===== src/rtl/shift_register_univ.sv =====
// Universal register: load, clear and multi-cycle shift/rotate by a
// programmable amount, one bit per enabled clock, with start/busy/done.
module shift_register_univ #(
    parameter int WIDTH = 8,
    parameter int AMT_W = 4
) (
    input  logic             clk,
    input  logic             rst,
    input  logic             en,
    input  logic             start,
    input  logic [2:0]       op,
    input  logic [AMT_W-1:0] amt,
    input  logic [WIDTH-1:0] d,
    input  logic             sin,
    output logic [WIDTH-1:0] q,
    output logic             sout,
    output logic             busy,
    output logic             done
);

    localparam logic [2:0] OP_LOAD  = 3'd0;
    localparam logic [2:0] OP_SHL   = 3'd1;
    localparam logic [2:0] OP_SHR   = 3'd2;
    localparam logic [2:0] OP_ASR   = 3'd3;
    localparam logic [2:0] OP_ROL   = 3'd4;
    localparam logic [2:0] OP_ROR   = 3'd5;
    localparam logic [2:0] OP_CLEAR = 3'd6;

    typedef enum logic {
        IDLE  = 1'b0,
        SHIFT = 1'b1
    } state_t;

    state_t           state_q;
    logic [WIDTH-1:0] q_q;
    logic             sout_q;
    logic             done_q;
    logic [2:0]       op_q;
    logic [AMT_W-1:0] cnt_q;
    logic [WIDTH:0]   step_idle_d;
    logic [WIDTH:0]   step_busy_d;

    // One single-bit step: returns {bit shifted out, new register value}.
    function automatic logic [WIDTH:0] shift1(
        input logic [2:0]       o,
        input logic [WIDTH-1:0] v,
        input logic             s
    );
        logic [WIDTH:0] r;
        r = {1'b0, v};
        case (o)
            OP_SHL:  r = {v[WIDTH-1], v[WIDTH-2:0], s};
            OP_SHR:  r = {v[0], s, v[WIDTH-1:1]};
            OP_ASR:  r = {v[0], v[WIDTH-1], v[WIDTH-1:1]};
            OP_ROL:  r = {v[WIDTH-1], v[WIDTH-2:0], v[WIDTH-1]};
            OP_ROR:  r = {v[0], v[0], v[WIDTH-1:1]};
            default: r = {1'b0, v};
        endcase
        return r;
    endfunction

    always_comb begin
        step_idle_d = shift1(op, q_q, sin);
        step_busy_d = shift1(op_q, q_q, sin);
    end

    always_ff @(posedge clk or posedge rst) begin
        if (rst) begin
            state_q <= IDLE;
            q_q     <= '0;
            sout_q  <= 1'b0;
            done_q  <= 1'b0;
            op_q    <= OP_LOAD;
            cnt_q   <= '0;
        end else begin
            done_q <= 1'b0;
            if (en) begin
                case (state_q)
                    IDLE: begin
                        if (start) begin
                            case (op)
                                OP_LOAD: begin
                                    q_q    <= d;
                                    done_q <= 1'b1;
                                end
                                OP_CLEAR: begin
                                    q_q    <= '0;
                                    sout_q <= 1'b0;
                                    done_q <= 1'b1;
                                end
                                OP_SHL, OP_SHR, OP_ASR, OP_ROL, OP_ROR: begin
                                    if (amt == '0) begin
                                        done_q <= 1'b1;
                                    end else begin
                                        sout_q <= step_idle_d[WIDTH];
                                        q_q    <= step_idle_d[WIDTH-1:0];
                                        if (amt == AMT_W'(1)) begin
                                            done_q <= 1'b1;
                                        end else begin
                                            op_q    <= op;
                                            cnt_q   <= amt - AMT_W'(1);
                                            state_q <= SHIFT;
                                        end
                                    end
                                end
                                default: done_q <= 1'b1;
                            endcase
                        end
                    end
                    SHIFT: begin
                        sout_q <= step_busy_d[WIDTH];
                        q_q    <= step_busy_d[WIDTH-1:0];
                        cnt_q  <= cnt_q - AMT_W'(1);
                        if (cnt_q == AMT_W'(1)) begin
                            state_q <= IDLE;
                            done_q  <= 1'b1;
                        end
                    end
                    default: state_q <= IDLE;
                endcase
            end
        end
    end

    assign q    = q_q;
    assign sout = sout_q;
    assign busy = (state_q == SHIFT);
    assign done = done_q;

endmodule

===== config.mk =====
export PLATFORM = ihp-sg13g2
export DESIGN_NAME = shift_register_univ
export DESIGN_NICKNAME = d
export VERILOG_FILES = /design/src/rtl/shift_register_univ.sv
export SDC_FILE = /design/constraint.sdc
export NUM_CORES = 1
export LEC_CHECK = 0
export ABC_AREA = 1
export BUFFER_PORTS_ARGS = -buffer_cell sg13g2_buf_2
export CAP_MARGIN = 20
export CORE_MARGIN = 20
export CORE_UTILIZATION = 30
export DETAILED_ROUTE_END_ITERATION = 10
export SYNTH_ARGS = -nofsm -noshare
export SYNTH_HDL_FRONTEND = slang
export SYNTH_SLANG_ARGS = --single-unit

===== constraint.sdc =====
create_clock -name clk -period 2.2 [get_ports clk]
set_clock_uncertainty 0.15 [all_clocks]
set_input_delay 0.22 -clock clk [delete_from_list [all_inputs] [get_ports clk]]
set_output_delay 0.22 -clock clk [all_outputs]
set_load 0.01 [all_outputs]

# Word-level counts from Yosys, hierarchy flattened
# Index checks and enable logic that the tools add are counted.
# op_classes
addsub,2
mul,0
div,0
order_cmp,0
eq_ne,26
shifts,0
muxes,28
bitwise_logic,3
n_reduce_logical,8
# ops
operator,count
one-hot mux 9 bit (5 select lines),2
one-hot mux 8 bit (3 select lines),1
two-way mux 4 bit,4
two-way mux 8 bit,2
one-hot mux 8 bit (2 select lines),1
equality test 3 bit (second input constant),5
two-way mux 1 bit,13
equality test 3 x 2 -> 1 bit (second input constant),4
AND reduction 6 bit,2
equality test 4 x 1 -> 1 bit (second input constant),2
inequality test 2 bit (second input constant),4
one-hot mux 1 bit (2 select lines),4
one-hot mux 4 bit (2 select lines),1
AND reduction 8 bit,1
subtractor 4 x 1 -> 4 bit (second input constant),2
inequality test 7 bit (second input constant),1
equality test 3 x 1 -> 1 bit (second input constant),2
inequality test 3 bit (second input constant),2
inequality test 6 x 1 -> 1 bit (second input constant),1
inequality test 6 bit (second input constant),1
inequality test 5 x 1 -> 1 bit (second input constant),1
AND reduction 5 bit,1
OR reduction 5 bit,1
logical NOT 4 bit,1
other kinds (6),8
# totals
ff_bits,18
latch_bits,0
ram_bits,0
romBits,0
input_bits,20
output_inout_bits,11
wordCells,74
n_memories,0

# Logic depth before layout (Yosys ltp)
# logic_depth
ltp_word,7
ltp_mapped,9
mapped_depth_nobuf,9

# Worst setup path after synthesis
# Ideal clock, no wire load.
# synth_path
path_type,reg2reg
startpoint,"reg state_q, in the netlist busy"
endpoint,"reg q_q[6], in the netlist q[6]"
setup_ps,118
arrival_ps,891
required_ps,1932
slack_ps,1041
path_stages_with_launch,8
path_buffers,1
period_less_slack_ps,1159
path_cell_list,dfrbpq_1 -> buf_8 -> o21ai_1 -> inv_2 -> nand3_1 -> nor2b_2 -> nand3_1 -> nand2_1
# synth_between
elab_chain_len,3
elab_cells_between_ends,8
cone_classes,eq/ne: 5; mux: 1; bitwise: 1; reduce/logical: 1
# synth_rtl
item,line_no,rtl
from (decl),34,state_t state_q;
from (signal assigned),69,state_q <= IDLE;
from (signal assigned),102,state_q <= SHIFT;
from (signal assigned),115,state_q <= IDLE;
inverter 1 bit,n/a,
"inequality test 7 bit (no source line), or another cell as far along",n/a,
AND reduction 6 bit (no source line),n/a,
to (signal assigned),96,q_q <= step_idle_d[WIDTH-1:0];
to (signal assigned),112,q_q <= step_busy_d[WIDTH-1:0];
to (decl),35,logic [WIDTH-1:0] q_q;
# Several ways; a longest one is shown, not always the timed one.
# A chain may end at the register's enable or synchronous reset.

# Worst setup path in the final report
# layout_path
startpoint,"reg state_q, in the netlist busy"
endpoint,"reg q_q[4], in the netlist q[4]"
# The elaborated chain is that of the path after synthesis.

==> metrics.csv <==
stage;metric;value;unit
power_and_ir_drop;p_int;0.000921;W
clocking;cts_tree;done;
min_path;hold_start;en;
die;die_area;17500;µm²
die;initial_utilization;31.9;%
clocking;cts_sinks;18;
synthesis;postSynthAreaPerCell;11.6;µm²
setup_path;end_kind;flip-flop;
layout;fin_nets;280;
layout;layout_commonest_cell;nand2_1;
setup_path;crit_fanout;8;
setup_path;r2r_slack;0.77;ns
clocking;hold_buffers;0;
run_status;status;completed;
timing;hold_viol_final;0;
die;rows;23;
power_and_ir_drop;seq_power_share;54.1;%
synthesis;syn_nets;240;
clocking;post-cts-setup-buffers;0;
place;portBuffers;30;
route;route.metal4.wl;215;µm
global_routing;grt_use_total;4.65;%
clocking;cts_buffers;5;
route;drc_errors;0;
route;drtAntennaViolNets;0;
global_routing;grt_overflow_total;0;
clocking;post_cts_resized;0;
synthesis;synthCells;220;
clocking;clk_latency;0.19;ns
global_routing;top_usage_layer;Metal2;
layout;layout_common_cells;80 x nand2_1, 30 x nand3_1, 30 x buf_2;
power_and_ir_drop;vdd_drop_max;5.58;mV
min_path;holdPathEnd;busy;
global_routing;antenna_found_initial;0;
route;drt_iter0_drc;62;
setup_path;rr_endpoint;q[4];
power_and_ir_drop;switching_share;34.1;%
timing;slew_headroom;90.4;%
global_routing;grt_start_max_net_pins;9;
global_routing;grtUsagemetal3;6.57;%
timing;fanout_violations;0;
power_and_ir_drop;power.total;0.00140;W
clocking;clockRootBuffer;buf_4;
global_routing;use_metal2;12.8;%
synthesis;synth_warnings;1;
power_and_ir_drop;p_switching;0.000476;W
power_and_ir_drop;power_density;479;nW/µm²
setup_path;reg2reg_from;busy;
setup_path;crit_type;flip-flop to flip-flop;
global_routing;grt_pass1_wl;9090;µm
run;cap_violations;0;
place;gp_congestion;0.488;
route;metal3_length;2280;µm
synthesis;yosys_register_bits;18;
clocking;cts_buffer_depth;2;
power_and_ir_drop;clockPowerShare;11.8;%
clocking;clk_pin_slew;0.04;ns
route;drt_pass1_iterations;4;
die;die_h;132;µm
timing;max_freq;698;MHz
timing;rsz0062_at_grt;no;
timing;setup_viol;0;
clocking;htreeDepth;2;
timing;maxSlewViolCount;0;
synthesis;netlist_area;2560;µm²
setup_path;startpoint_type;flip-flop;
synthesis;seq_area_frac_synth;34.5;%
route;num_vias;1492;
setup_path;arrival;1.35;ns
timing;tightest_slew;0.242;ns
die;tap_cells;0;
timing;setup-tns-final;0;ns
global_routing;grt_pass1_vias;1419;
global_routing;metal4_usage;0;%
route;viasPerCell;5.74;
layout;final_cells;260;
place;dp.cells;253;
min_path;holdPathStages;2;
synthesis;synth_cell_type_count;23;
route;wl;5630;µm
power_and_ir_drop;comb_power_share;34.1;%
place;dp_hpwl;4470;µm
die;io-pin-count;31;
synthesis;synth_ff_type;dfrbpq_1;
layout;diodes;0;
timing;fin_crit_sh;65.1;%
layout;syn2layout_area_growth;14.1;%
route;wire_per_inst;21.7;µm
die;die-width;132;µm
layout;drive_above_1_share;16.9;%
timing;fin_crit;1.43;ns
die;core;8010;µm²
power_and_ir_drop;p_leak;324;nW
setup_path;cp.required;2.12;ns
min_path;hold_path_class;primary input to flip-flop;
route;metal2_length;3140;µm
setup_path;ff2ff_path_depth;9;
metrics by stage:
stage	util [%]	hold slack (ns)	area [µm²]	setup slack, ns
5_1_grt	36.4	0.0353	2920	0.603
3_3_place_gp	35.4	0.144	2840	0.827
6_report	36.4	0.0413	2920	0.767
3_5_place_dp	35.4	0.141	2840	0.783
2_1_floorplan	-	0.144	2560	1.04
4_1_cts	36.4	0.0346	2920	0.768
state kept, by name, indices dropped and copies added, names as in the netlist:
| name | cells |
|---|---|
| busy | 1 |
| cnt_q | 4 |
| done | 1 |
| op_q | 3 |
| q | 8 |
| sout | 1 |
kinds of logic after synthesis:
group	after synthesis	synth area share (%)
AOI/OAI and AO/OA	35	13.0
xor gates and xnor gates	3	1.70
buffers and inverters	22	5.96
DFF	18	34.5
muxes	2	1.42
and+or+nand+nor	140	43.5
worst max path at each step:
stage | from | cells past startpoint | endpoint
floorplan | busy | 7 | q[6]
global placement | busy | 10 | q[3]
detailed placement | busy | 10 | q[1]
CTS | busy | 10 | q[1]
global route | busy | 10 | q[1]
finish | busy | 9 | q[4]
layer usage:
metal / up-vias / share of wire [%]
Metal5: - / 0
Metal4: 0 / 3.8
Metal3: 34 / 40
Metal2: 645 / 56
Metal1: 813 / -
area by class of cell:
type / count / area (µm²)
fillers: 555 / 5090
multi-input cells: 180 / 1520
flip-flops and latches: 18 / 882
repair buffers: 36 / 316
inverters: 19 / 114
clock buffers: 5 / 72.6
clock inverters: 2 / 10.9
cell usage after synthesis, drive strengths merged, types with 2 or more instances:
library cell  count  area share (%)
a21oi            15             5.7
nor2             16             4.7
o21ai            18             6.4
inv              19             4.5
nand2b            4             1.4
nand2            80              23
nand3            30              11
a22oi             2            0.85
nor3              6             2.4
buf               3             1.5
dfrbpq           18              34
xnor2             2             1.1
mux2              2             1.4
nor2b             3             1.2
power groups by stage:
stage / clock network [W] / logic [W] / registers, W
detailed placement: 0 / 0.000479 / 0.000763
finish: 0.000165 / 0.000477 / 0.000756
floorplan: 0 / 0.000319 / 0.000742
global route: 0.000182 / 0.000547 / 0.000777
global placement: 0 / 0.000483 / 0.000760
CTS: 0.000169 / 0.000483 / 0.000758
worst max-delay path: stages, from the launching register on:
cell and delay [ns]:
dfrbpq_1 0.26, inv_2 0.07, buf_1 0.14, nand2_1 0.06
nor2b_1 0.04, nand2_1 0.05, nand3_1 0.15, nor2b_2 0.22
nand3_1 0.13, nand2_1 0.05
(Power assumes the default switching activity.)
